The PDK used here is IHP SG13G2 with a modified .lib file: the timing, capacitance and power values were changed, while the .lef, .gds and wire RC files are unchanged. All results below are for the modified .lib, and differ from what the original PDK gives.

## src/rtl/alu_exec_ctrl.sv

```systemverilog
// rtl/alu_exec_ctrl.sv - execute-stage controller: register file, operand fetch, ALU drive, write-back
// Three-phase sequencer (IDLE accept, EXEC evaluate, WB write) around an external combinational ALU.
module alu_exec_ctrl #(
  parameter int NREGS = 16,
  parameter int IMM_W = 16
) (
  input  logic             clk,
  input  logic             rst,
  input  logic             instr_valid,
  output logic             instr_ready,
  input  logic [3:0]       instr_op,
  input  logic [3:0]       instr_rd,
  input  logic [3:0]       instr_rs,
  input  logic [3:0]       instr_rt,
  input  logic             instr_imm_en,
  input  logic [IMM_W-1:0] instr_imm,
  output logic [31:0]      alu_a,
  output logic [31:0]      alu_b,
  output logic [3:0]       alu_op,
  input  logic [31:0]      alu_out,
  output logic             done,
  output logic [31:0]      done_data,
  input  logic [3:0]       dbg_addr,
  output logic [31:0]      dbg_data
);

  typedef enum logic [1:0] {
    S_IDLE,
    S_EXEC,
    S_WB
  } state_t;

  state_t      state_q, state_d;
  logic [31:0] rf_q [NREGS];
  logic [31:0] rf_d [NREGS];
  logic [31:0] alu_a_q, alu_a_d;
  logic [31:0] alu_b_q, alu_b_d;
  logic [3:0]  alu_op_q, alu_op_d;
  logic [3:0]  rd_q, rd_d;
  logic [31:0] result_q, result_d;

  logic [31:0] rs_val, rt_val, imm_ext;

  // R0 is hardwired to zero on every read port.
  assign rs_val   = (instr_rs == 4'd0) ? 32'd0 : rf_q[instr_rs];
  assign rt_val   = (instr_rt == 4'd0) ? 32'd0 : rf_q[instr_rt];
  assign dbg_data = (dbg_addr == 4'd0) ? 32'd0 : rf_q[dbg_addr];
  assign imm_ext  = {{(32-IMM_W){instr_imm[IMM_W-1]}}, instr_imm};

  assign alu_a     = alu_a_q;
  assign alu_b     = alu_b_q;
  assign alu_op    = alu_op_q;
  assign done_data = result_q;

  always_comb begin
    state_d  = state_q;
    rf_d     = rf_q;
    alu_a_d  = alu_a_q;
    alu_b_d  = alu_b_q;
    alu_op_d = alu_op_q;
    rd_d     = rd_q;
    result_d = result_q;
    instr_ready = (state_q == S_IDLE) && !rst;
    done        = 1'b0;
    case (state_q)
      S_IDLE: begin
        if (instr_valid && instr_ready) begin
          alu_a_d  = rs_val;
          alu_b_d  = instr_imm_en ? imm_ext : rt_val;
          alu_op_d = instr_op;
          rd_d     = instr_rd;
          state_d  = S_EXEC;
        end
      end
      S_EXEC: begin
        result_d = alu_out;
        state_d  = S_WB;
      end
      S_WB: begin
        done = !rst;
        if (rd_q != 4'd0) begin
          rf_d[rd_q] = result_q;
        end
        state_d = S_IDLE;
      end
      default: state_d = S_IDLE;
    endcase
  end

  always_ff @(posedge clk) begin
    if (rst) begin
      state_q  <= S_IDLE;
      alu_a_q  <= '0;
      alu_b_q  <= '0;
      alu_op_q <= '0;
      rd_q     <= '0;
      result_q <= '0;
    end else begin
      state_q  <= state_d;
      alu_a_q  <= alu_a_d;
      alu_b_q  <= alu_b_d;
      alu_op_q <= alu_op_d;
      rd_q     <= rd_d;
      result_q <= result_d;
    end
  end

  always_ff @(posedge clk) begin
    for (int i = 0; i < NREGS; i++) begin
      rf_q[i] <= rst ? 32'd0 : rf_d[i];
    end
  end

endmodule
```

## config.mk

```make
export PLATFORM = ihp-sg13g2
export DESIGN_NAME = alu_exec_ctrl
export DESIGN_NICKNAME = d
export VERILOG_FILES = /design/src/rtl/alu_exec_ctrl.sv
export SDC_FILE = /design/constraint.sdc
export NUM_CORES = 2
export LEC_CHECK = 0
export ABC_AREA = 1
export BUFFER_PORTS_ARGS = -buffer_cell sg13g2_buf_2
export CAP_MARGIN = 0
export CORE_MARGIN = 24
export CORE_UTILIZATION = 60
export DETAILED_ROUTE_END_ITERATION = 6
export LIB_FILES = /design/modified/sg13g2_stdcell_typ_1p20V_25C.lib
export PLACE_DENSITY = 0.8
export SLEW_MARGIN = 5
export SYNTH_ARGS = -nofsm -noshare
export SYNTH_HDL_FRONTEND = slang
export SYNTH_SLANG_ARGS = --single-unit
```

## constraint.sdc

```tcl
create_clock -name clk -period 1.5 [get_ports clk]
set_clock_uncertainty 0.2 [all_clocks]
set_input_delay 0.3 -clock clk [delete_from_list [all_inputs] [get_ports clk]]
set_output_delay 0.3 -clock clk [all_outputs]
set_load 0.02 [all_outputs]
```

## ihp-sg13g2_excerpts/config.mk

```make
# From ihp-sg13g2/config.mk (excerpt)
# The design's config.mk overrides what is set with ?=.
export DONT_USE_CELLS += \
sg13g2_lgcp_1 \
sg13g2_sighold \
sg13g2_slgcp_1 \
sg13g2_dfrbp_2
export IO_PLACER_V ?= Metal2
export IO_PLACER_H ?= Metal3
export MIN_ROUTING_LAYER    ?= Metal2
export MAX_ROUTING_LAYER    ?= Metal5
```

## ihp-sg13g2_excerpts/tech.lef

```lef
# From ihp-sg13g2/lef/sg13g2_tech.lef (excerpt)
LAYER Metal2
  TYPE ROUTING ;
  DIRECTION VERTICAL ;
  PITCH 0.48 ;
  WIDTH 0.20 ;
END Metal2
LAYER Metal3
  TYPE ROUTING ;
  DIRECTION HORIZONTAL ;
  PITCH 0.42 ;
  WIDTH 0.20 ;
END Metal3
LAYER Metal4
  TYPE ROUTING ;
  DIRECTION VERTICAL ;
  PITCH 0.48 ;
  WIDTH 0.20 ;
END Metal4
LAYER Metal5
  TYPE ROUTING ;
  DIRECTION HORIZONTAL ;
  PITCH 0.42 ;
  WIDTH 0.20 ;
END Metal5
# From ihp-sg13g2/lef/sg13g2_stdcell.lef (excerpt)
SITE CoreSite
  CLASS CORE ;
  SIZE 0.48 BY 3.78 ;
END CoreSite
```

## ihp-sg13g2_excerpts/setRC.tcl

```tcl
# From ihp-sg13g2/setRC.tcl (excerpt)
# kohm/um and pF/um, for estimates until the routed wires are extracted.
set_layer_rc -layer Metal2 -resistance 2.53519E-03 -capacitance 1.69121E-04
set_layer_rc -layer Metal3 -resistance 1.54329E-03 -capacitance 1.82832E-04
set_layer_rc -layer Metal4 -resistance 6.31424E-04 -capacitance 1.66454E-04
set_layer_rc -layer Metal5 -resistance 6.84051E-04 -capacitance 8.57431E-05
set_wire_rc -signal -resistance 2.07259E-03 -capacitance 1.73072E-04
set_wire_rc -clock -resistance 2.48603E-03 -capacitance 1.44812E-04
```

## ihp-sg13g2_excerpts/modified/cells.lib

```liberty
/* Modified .lib (not the original IHP SG13G2 values) */
/* An excerpt, not the whole library; the values are the modified ones that the flow read. Cells:
   for some kinds of gate, the type with the most total area after synthesis. It also covers part of
   the worst setup path after synthesis. Some of that path's arcs have their delay table, with only
   the index points near the path's slews and loads. Where several tables fit an arc's edges, the
   slowest sets its delay; tables that set no delay on this path are left out. Further tables are
   examples, with their first few index points only. Everything else is left out. */
/* /design/modified/sg13g2_stdcell_typ_1p20V_25C.lib (modified) */
library (sg13g2_stdcell_typ_1p20V_25C) {
  delay_model : table_lookup;
  capacitive_load_unit (1,pf);
  leakage_power_unit : "1pW";
  time_unit : "1ns";
  voltage_unit : "1V";
  nom_voltage : 1.2;
  power_lut_template (POWER_7x7ds1) {
    variable_1 : input_transition_time;
    variable_2 : total_output_net_capacitance;
  }
  lu_table_template (TIMING_DELAY_7x7ds1) {
    variable_1 : input_net_transition;
    variable_2 : total_output_net_capacitance;
  }
  power_lut_template (passive_POWER_7x1ds1) {
    variable_1 : input_transition_time;
  }
  cell (sg13g2_a21oi_1) {
    area : 9.072;
    cell_leakage_power : 125.925;
    pin (Y) {
      direction : "output";
      function : "!((A1*A2)+B1)";
      internal_power () {
        related_pin : "B1";
        rise_power (POWER_7x7ds1) {
          index_1 ("0.0186, 0.0966");
          index_2 ("0.001, 0.0234");
          values ( \
            "0.00187406, 0.00224798", \
            "0.00182439, 0.00204001" \
          );
        }
      }
    }
    pin (A1) {
      direction : "input";
      capacitance : 0.00241114;
    }
    pin (A2) {
      direction : "input";
      capacitance : 0.00243959;
    }
    pin (B1) {
      direction : "input";
      capacitance : 0.00230263;
    }
  }
  cell (sg13g2_a221oi_1) {
    area : 14.5152;
    pin (Y) {
      direction : "output";
      function : "!((A1*A2)+(B1*B2)+C1)";
      timing () {
        related_pin : "A2";
        timing_sense : negative_unate;
        timing_type : combinational;
        when : "(A1 * B1 * !B2 * !C1)";
        cell_rise (TIMING_DELAY_7x7ds1) {
          index_1 ("0.0186, 0.0966, 0.174");
          index_2 ("0.001, 0.0234");
          values ( \
            "0.0984554, 0.264172", \
            "0.123577, 0.290336", \
            "0.140643, 0.309774" \
          );
        }
      }
    }
    pin (A1) {
      direction : "input";
      capacitance : 0.00237324;
    }
    pin (A2) {
      direction : "input";
      capacitance : 0.00240198;
    }
    pin (B1) {
      direction : "input";
      capacitance : 0.00233962;
    }
    pin (B2) {
      direction : "input";
      capacitance : 0.00241647;
    }
    pin (C1) {
      direction : "input";
      capacitance : 0.00228472;
    }
  }
  cell (sg13g2_and2_1) {
    area : 9.072;
    cell_leakage_power : 169.26;
    pin (X) {
      direction : "output";
      function : "(A*B)";
      timing () {
        related_pin : "A";
        timing_sense : positive_unate;
        timing_type : combinational;
        cell_rise (TIMING_DELAY_7x7ds1) {
          index_1 ("0.0186, 0.0966");
          index_2 ("0.001, 0.0234, 0.039");
          values ( \
            "0.0377896, 0.0769967, 0.101907", \
            "0.0561377, 0.0958996, 0.120767" \
          );
        }
      }
    }
    pin (A) {
      direction : "input";
      capacitance : 0.00211032;
    }
    pin (B) {
      direction : "input";
      capacitance : 0.00210498;
    }
  }
  cell (sg13g2_buf_4) {
    area : 14.5152;
    pin (X) {
      direction : "output";
      function : "A";
      timing () {
        related_pin : "A";
        timing_sense : positive_unate;
        timing_type : combinational;
        cell_fall (TIMING_DELAY_7x7ds1) {
          index_1 ("0.0186, 0.0966, 0.174");
          index_2 ("0.001, 0.0936, 0.156");
          values ( \
            "0.0524535, 0.106383, 0.13613", \
            "0.0838699, 0.138646, 0.168525", \
            "0.104601, 0.16113, 0.190982" \
          );
        }
      }
    }
    pin (A) {
      direction : "input";
      capacitance : 0.00373917;
    }
  }
  cell (sg13g2_buf_8) {
    area : 23.5872;
    cell_leakage_power : 734.251;
    pin (X) {
      direction : "output";
      function : "A";
      timing () {
        related_pin : "A";
        timing_sense : positive_unate;
        timing_type : combinational;
        cell_fall (TIMING_DELAY_7x7ds1) {
          index_1 ("0.0186, 0.0966, 0.174");
          index_2 ("0.001, 0.1872");
          values ( \
            "0.0529543, 0.108011", \
            "0.0841663, 0.140239", \
            "0.104947, 0.162837" \
          );
        }
      }
    }
    pin (A) {
      direction : "input";
      capacitance : 0.00865144;
    }
  }
  cell (sg13g2_dfrbpq_1) {
    area : 48.9888;
    cell_leakage_power : 801.51;
    pin (Q) {
      direction : "output";
      function : "IQ";
      timing () {
        related_pin : "CLK";
        timing_sense : non_unate;
        timing_type : rising_edge;
        cell_rise (TIMING_DELAY_7x7ds1) {
          index_1 ("0.0186, 0.0966, 0.174");
          index_2 ("0.001, 0.0234");
          values ( \
            "0.126613, 0.17946", \
            "0.157045, 0.210359", \
            "0.177837, 0.231053" \
          );
        }
      }
    }
    pin (CLK) {
      direction : "input";
      capacitance : 0.00193878;
      internal_power () {
        rise_power (passive_POWER_7x1ds1) {
          index_1 ("0.0186, 0.0966, 0.174");
          values ( \
            "0.0174539, 0.0168436, 0.0168853" \
          );
        }
      }
    }
    pin (D) {
      direction : "input";
      capacitance : 0.000993734;
    }
    pin (RESET_B) {
      direction : "input";
      capacitance : 0.00356066;
    }
    ff (IQ,IQN) {
      clear : "RESET_B'";
      clocked_on : "CLK";
      next_state : "D";
    }
  }
  cell (sg13g2_inv_1) {
    area : 5.4432;
    cell_leakage_power : 61.1131;
    pin (Y) {
      direction : "output";
      function : "!(A)";
    }
    pin (A) {
      direction : "input";
      capacitance : 0.00189252;
    }
  }
  cell (sg13g2_inv_2) {
    area : 7.2576;
    pin (Y) {
      direction : "output";
      function : "!(A)";
      timing () {
        related_pin : "A";
        timing_sense : negative_unate;
        timing_type : combinational;
        cell_rise (TIMING_DELAY_7x7ds1) {
          index_1 ("0.0186, 0.0966");
          index_2 ("0.001, 0.0468");
          values ( \
            "0.0116232, 0.0547964", \
            "0.0218813, 0.0823654" \
          );
        }
      }
    }
    pin (A) {
      direction : "input";
      capacitance : 0.00374542;
    }
  }
  cell (sg13g2_mux2_1) {
    area : 18.144;
    cell_leakage_power : 362.118;
    pin (X) {
      direction : "output";
      function : "(!S*A0)+(S*A1)";
      timing () {
        related_pin : "A0";
        timing_sense : positive_unate;
        timing_type : combinational;
        cell_rise (TIMING_DELAY_7x7ds1) {
          index_1 ("0.0186, 0.0966, 0.174");
          index_2 ("0.001, 0.0234");
          values ( \
            "0.0606548, 0.114873", \
            "0.08792, 0.142394", \
            "0.106474, 0.161633" \
          );
        }
      }
    }
    pin (A0) {
      direction : "input";
      capacitance : 0.00216883;
    }
    pin (A1) {
      direction : "input";
      capacitance : 0.00225;
    }
    pin (S) {
      direction : "input";
      capacitance : 0.00393924;
    }
  }
  cell (sg13g2_nand2_1) {
    area : 7.2576;
    cell_leakage_power : 92.62;
    pin (Y) {
      direction : "output";
      function : "!(A*B)";
    }
    pin (A) {
      direction : "input";
      capacitance : 0.00199129;
    }
    pin (B) {
      direction : "input";
      capacitance : 0.0020549;
    }
  }
  cell (sg13g2_nand3_1) {
    area : 9.072;
    pin (Y) {
      direction : "output";
      function : "!(A*B*C)";
      timing () {
        related_pin : "B";
        timing_sense : negative_unate;
        timing_type : combinational;
        cell_fall (TIMING_DELAY_7x7ds1) {
          index_1 ("0.0186, 0.0966");
          index_2 ("0.001, 0.0234, 0.039");
          values ( \
            "0.0490496, 0.173552, 0.259112", \
            "0.0729568, 0.20522, 0.291212" \
          );
        }
      }
    }
    pin (A) {
      direction : "input";
      capacitance : 0.00198704;
    }
    pin (B) {
      direction : "input";
      capacitance : 0.00207655;
    }
    pin (C) {
      direction : "input";
      capacitance : 0.00205563;
    }
  }
  cell (sg13g2_nor2_1) {
    area : 7.2576;
    cell_leakage_power : 176.627;
    pin (Y) {
      direction : "output";
      function : "!(A+B)";
      timing () {
        related_pin : "B";
        timing_sense : negative_unate;
        timing_type : combinational;
        cell_fall (TIMING_DELAY_7x7ds1) {
          index_1 ("0.0186, 0.0966");
          index_2 ("0.001, 0.0234");
          values ( \
            "0.0168928, 0.0567803", \
            "0.0332613, 0.0922314" \
          );
        }
      }
    }
    pin (A) {
      direction : "input";
      capacitance : 0.00246295;
    }
    pin (B) {
      direction : "input";
      capacitance : 0.00236444;
    }
  }
  cell (sg13g2_o21ai_1) {
    area : 9.072;
    cell_leakage_power : 159.566;
    pin (Y) {
      direction : "output";
      function : "!((A1+A2)*B1)";
      timing () {
        related_pin : "A1";
        timing_sense : negative_unate;
        timing_type : combinational;
        cell_rise (TIMING_DELAY_7x7ds1) {
          index_1 ("0.0186, 0.0966, 0.174");
          index_2 ("0.001, 0.0234, 0.039");
          values ( \
            "0.0461206, 0.154303, 0.228379", \
            "0.0657903, 0.176662, 0.250934", \
            "0.07858, 0.195798, 0.270341" \
          );
        }
      }
      internal_power () {
        related_pin : "B1";
        rise_power (POWER_7x7ds1) {
          index_1 ("0.0186, 0.0966, 0.174");
          index_2 ("0.001, 0.0234");
          values ( \
            "0.00191602, 0.00249704", \
            "0.0017425, 0.00223001", \
            "0.00191025, 0.00206635" \
          );
        }
      }
    }
    pin (A1) {
      direction : "input";
      capacitance : 0.0023938;
    }
    pin (A2) {
      direction : "input";
      capacitance : 0.00237183;
    }
    pin (B1) {
      direction : "input";
      capacitance : 0.00227884;
    }
  }
  cell (sg13g2_or2_1) {
    area : 9.072;
    cell_leakage_power : 121.789;
    pin (X) {
      direction : "output";
      function : "(A+B)";
      timing () {
        related_pin : "B";
        timing_sense : positive_unate;
        timing_type : combinational;
        cell_rise (TIMING_DELAY_7x7ds1) {
          index_1 ("0.0186, 0.0966");
          index_2 ("0.001, 0.0234, 0.039");
          values ( \
            "0.033924, 0.0765804, 0.104742", \
            "0.056137, 0.0992466, 0.127503" \
          );
        }
      }
    }
    pin (A) {
      direction : "input";
      capacitance : 0.00170344;
    }
    pin (B) {
      direction : "input";
      capacitance : 0.00158501;
    }
  }
  cell (sg13g2_tiehi) {
    area : 7.2576;
    cell_leakage_power : 79.5506;
    pin (L_HI) {
      direction : "output";
      function : "1";
    }
  }
}
```

The following results are with the modified .lib, not the original.
Use of the excerpt's cells after synthesis --
Instances and area:
- dfrbpq_1 | count 586, area of all instances 28707.4 sq um
- o21ai_1 | count 1298, area of all instances 11775.5 sq um
- a21oi_1 | count 762, area of all instances 6912.9 sq um
- nor2_1 | count 776, area of all instances 5631.9 sq um
- buf_8 | count 96, area of all instances 2264.4 sq um
- buf_4 | count 132, area of all instances 1916.0 sq um
- nand2_1 | count 239, area of all instances 1734.6 sq um
- inv_1 | count 240, area of all instances 1306.4 sq um
- and2_1 | count 99, area of all instances 898.1 sq um
- mux2_1 | count 30, area of all instances 544.3 sq um
- a221oi_1 | count 34, area of all instances 493.5 sq um
- nand3_1 | count 21, area of all instances 190.5 sq um
- or2_1 | count 8, area of all instances 72.6 sq um
- inv_2 | count 4, area of all instances 29.0 sq um
- tiehi | count 1, area of all instances 7.3 sq um
- types not in the excerpt (15) | count 905, area of all instances 9943.2 sq um
- all cells | count 5231, area of all instances 72427.5 sq um

Worst setup path after synthesis, arc by arc --
Ideal clock, no wire load.
Start of the path: path kind in2out, input arrival 0.3000 ns
Arc by arc:
- buf_8 | arc A to X, transitions fall to fall, input transition 0.0000 ns, fanout 6, load 0.0177 pF, cell delay 0.0504 ns
- inv_2 | arc A to Y, transitions fall to rise, input transition 0.0182 ns, fanout 1, load 0.0088 pF, cell delay 0.0189 ns
- buf_8 | arc A to X, transitions rise to rise, input transition 0.0164 ns, fanout 9, load 0.0265 pF, cell delay 0.0544 ns
- nor2_1 | arc B to Y, transitions rise to fall, input transition 0.0223 ns, fanout 1, load 0.0036 pF, cell delay 0.0224 ns
- buf_4 | arc A to X, transitions fall to fall, input transition 0.0192 ns, fanout 5, load 0.0228 pF, cell delay 0.0654 ns
- buf_4 | arc A to X, transitions fall to fall, input transition 0.0271 ns, fanout 10, load 0.0235 pF, cell delay 0.0690 ns
- a221oi_1 | arc A2 to Y, transitions fall to rise, input transition 0.0277 ns, fanout 1, load 0.0016 pF, cell delay 0.1060 ns
- or2_1 | arc B to X, transitions rise to rise, input transition 0.0759 ns, fanout 1, load 0.0022 pF, cell delay 0.0524 ns
- nand3_1 | arc B to Y, transitions rise to fall, input transition 0.0141 ns, fanout 1, load 0.0200 pF, cell delay 0.1529 ns
At the end point: arrival time 0.8918 ns, data required time 1.0000 ns, slack 0.1082 ns

The following results are with the modified .lib, not the original.
==> run metrics <==
outcome=complete, but fails checks; failing checks=fanout limit, setup timing; Seq/Total Area, Yosys=0.3964; Yosys cell types=30; Pwr Density=613.5 nW/um2; share of layout cells above drive strength 1=0.1756; final hold viol count=0; Flop pwr share=0.627; total routed wirelength=219,400 um; row cnt=91; Mean Syn Cell Area=13.85 um2; Vias/cell=6.662; Combinational Power Share=0.088; Worst EP required=1.00 ns; Vias=44,130; Post-Syn Instances=5,231; Syn. warnings=1; Die Y=395.4 um; CP Cell Sequence=buf_2, inv_1, buf_2, buf_1, o21ai_1, buf_2, buf_8; IO Port Bufs=205; final std cells w/o fill=6,624; peak supply drop=around 16 mV; Tmin final=roughly 1.6 ns; Clk pwr share=0.285; initial antenna violation count=0; Worst setup EP type=output port; min-delay worst type=flip-flop to flip-flop; Die ar.=156,400 um2; slew at the pin with the worst max-slew slack=0.3643 ns; first-pass GRT wire length=316,400 um; DRC viols=0; Starting Density=0.6067; Final setup viols=32; gr usage total=0.1765; Worst Path Buf+Inv=6; DRT antenna net count=0; unrepaired setup endpoints after global routing=yes; Max-cap violations=0; crit-path leading delay family=buffers and inverters; most common cell after layout, fill and taps aside=o21ai_1; Metal3 Usage GRT=0.2835; synthesis-to-finish area growth=22.35%; Slowest cell on crit path=o21ai_1; switching share of total power=0.1317; FF+latch count, synth=586; design area=88,620 um2; IO Pins=206; Final GP Congestion=0.6096; normalized max-slew margin=0.8547; max-slew violations=0; Switch Pwr=0.007163 W; crit-path max cell delay=~0.2 ns; P_leak=~3500 nW; CTS Sinks=586; Cell Area, Synth=72,430 um2; period utilisation layout=1.091; DP HPWL=165,500 um; CTS clk-pin slew, worst paths=around 0.02 ns; top fanout value on the critical path=5; worst skew pair latency=0.29 ns; core area=119,400 um2; Metal2 track utilization from global routing=0.4117; NumNets Final=6,691; Max Freq=a little over 0.6 GHz; WL per Instance=33.12 um; placed standard-cell area=81,150 um2; most frequent CP cell=buf_2; Die X=between 300 and 400 um; kind of critical path=input port to output port; Int Pwr=0.04720 W; largest net degree at the start of global routing=17; H-Tree Depth=4; Tap Cells=0; drt initial violations=4,633; Startpoint Class=input port; vias in the first global route=40,110; TritonRoute pass-1 iters=5; final core utilization=0.7423; CTS buffer count=91; Worst EP arrival=roughly 1.1 ns; root buffer cell=buf_16; CTS Buffer Depth=3; dpl cells=6,448; Final WS setup=-0.1359 ns; CTS tree=done; Most Crowded Layer GR=Metal2; grt Metal4 use=0.02330; n_diodes=0; max-fanout violation count=1; GR Overflow Total=0; most frequent cells in the layout=o21ai_1 (1,298), nor2_1 (749), a21oi_1 (731)
==> sequential cells by signal (all words and copies together) (netlist names) <==
signal	cells
alu_b	32
rd_q	4
alu_op	4
done_data	32
rf_q	480
alu_a	32
state_q	2
==> final timing paths <==
check	start	end	slack, ns	depth (start not counted)
worst max-delay path	dbg_addr[3]	dbg_data[12]	-0.14	7
worst min-delay path	alu_op[3]	alu_op[3]	0.02	2
worst max register to register	state_q[0]	rf_q[178]	0.19	8
worst min register to register	alu_op[3]	alu_op[3]	0.02	2
==> timing repair <==
| item | in CTS | in global routing |
|---|---|---|
| setup buffers | 14 | 17 |
| endpoints found under the setup margin | 32 | 33 |
| endpoints found under the hold margin | 55 | 0 |
| hold buffers | 53 | 0 |
| pin swaps | 49 | 55 |
| gates resized for setup | 165 | 86 |
==> layout make-up <==
type | instances | area [um2]
clock inverter | 1 | 18.14
clock buffer | 97 | 4400
timing repair buffer | 1260 | 14910
inverter | 249 | 1408
fill | 5244 | 30760
tie | 586 | 4253
multi-input combinational | 3845 | 34900
sequential | 586 | 28730
==> routing by layer <==
metal	share of wire	wire (um)	vias up
Metal3	0.44	97600	3672
Metal1	-	-	20250
Metal5	0.0081	1775	-
Metal2	0.42	92400	20050
Metal4	0.13	27630	148
==> Yosys cell counts <==
cell,count,area [um2]
o21ai_1,1298,11780
nor2_1,776,5632
a21oi_1,762,6913
dfrbpq_1,586,28710
inv_1,240,1306
nand2_1,239,1735
nor2b_1,175,1588
buf_2,174,1579
nor2b_2,136,1727
buf_4,132,1916
buf_1,123,892.7
and2_1,99,898.1
buf_8,96,2264
nor2_2,80,870.9
nand2_2,57,620.5
a21o_1,40,508.0
a22oi_1,40,433.9
a221oi_1,34,493.5
mux2_1,30,544.3
buf_16,25,1134
nor3_1,25,226.8
nand3_1,21,190.5
nand2b_1,9,81.65
or2_1,8,72.58
and3_1,7,88.91
a21oi_2,5,72.58
inv_4,5,54.43
inv_2,4,29.03
nor3_2,4,65.32
tiehi,1,7.258
==> worst min-delay path: stages (launching register included) <==
cell and delay, ns:
dfrbpq_1 0.14, inv_1 0.02, a21oi_1 0.04
==> cell families (layout without fill, tap and decap cells) <==
kind of cell           after synthesis  after routing  share of synthesized area
AND/OR/NAND/NOR                   1636           1636                     0.1905
flip-flops                         586            586                     0.3964
buffers and inverters              799           1607                     0.1267
other                                1            586                  0.0001002
multiplexers                        30             30                   0.007515
AO/OA/AOI/OAI                     2179           2179                     0.2788
==> metrics by stage <==
stage	hold WS (ns)	setup WS [ns]	setup TNS (ns)	total power (W)
final	0.01652	-0.1359	-2.232	0.05437
after global routing	0.006866	-0.2162	-4.207	0.05517
after CTS	0.009104	-0.1267	-1.501	0.05400
after detailed placement	0.009994	-0.2546	-5.661	0.03842
after global placement	0.007482	-0.2515	-4.930	0.03833
after floorplan	0.01857	0.1082	0	0.03685
==> power groups by stage <==
stage                     Sequential [W]  Combinational (W)  Clock (W)
final                             0.0341            0.00477     0.0155
after global routing              0.0341            0.00504     0.0161
after CTS                         0.0341            0.00450     0.0154
after detailed placement          0.0343            0.00415          0
after global placement            0.0343            0.00407          0
after floorplan                   0.0343            0.00251          0
Note: power is estimated with default switching activity, not from simulation.
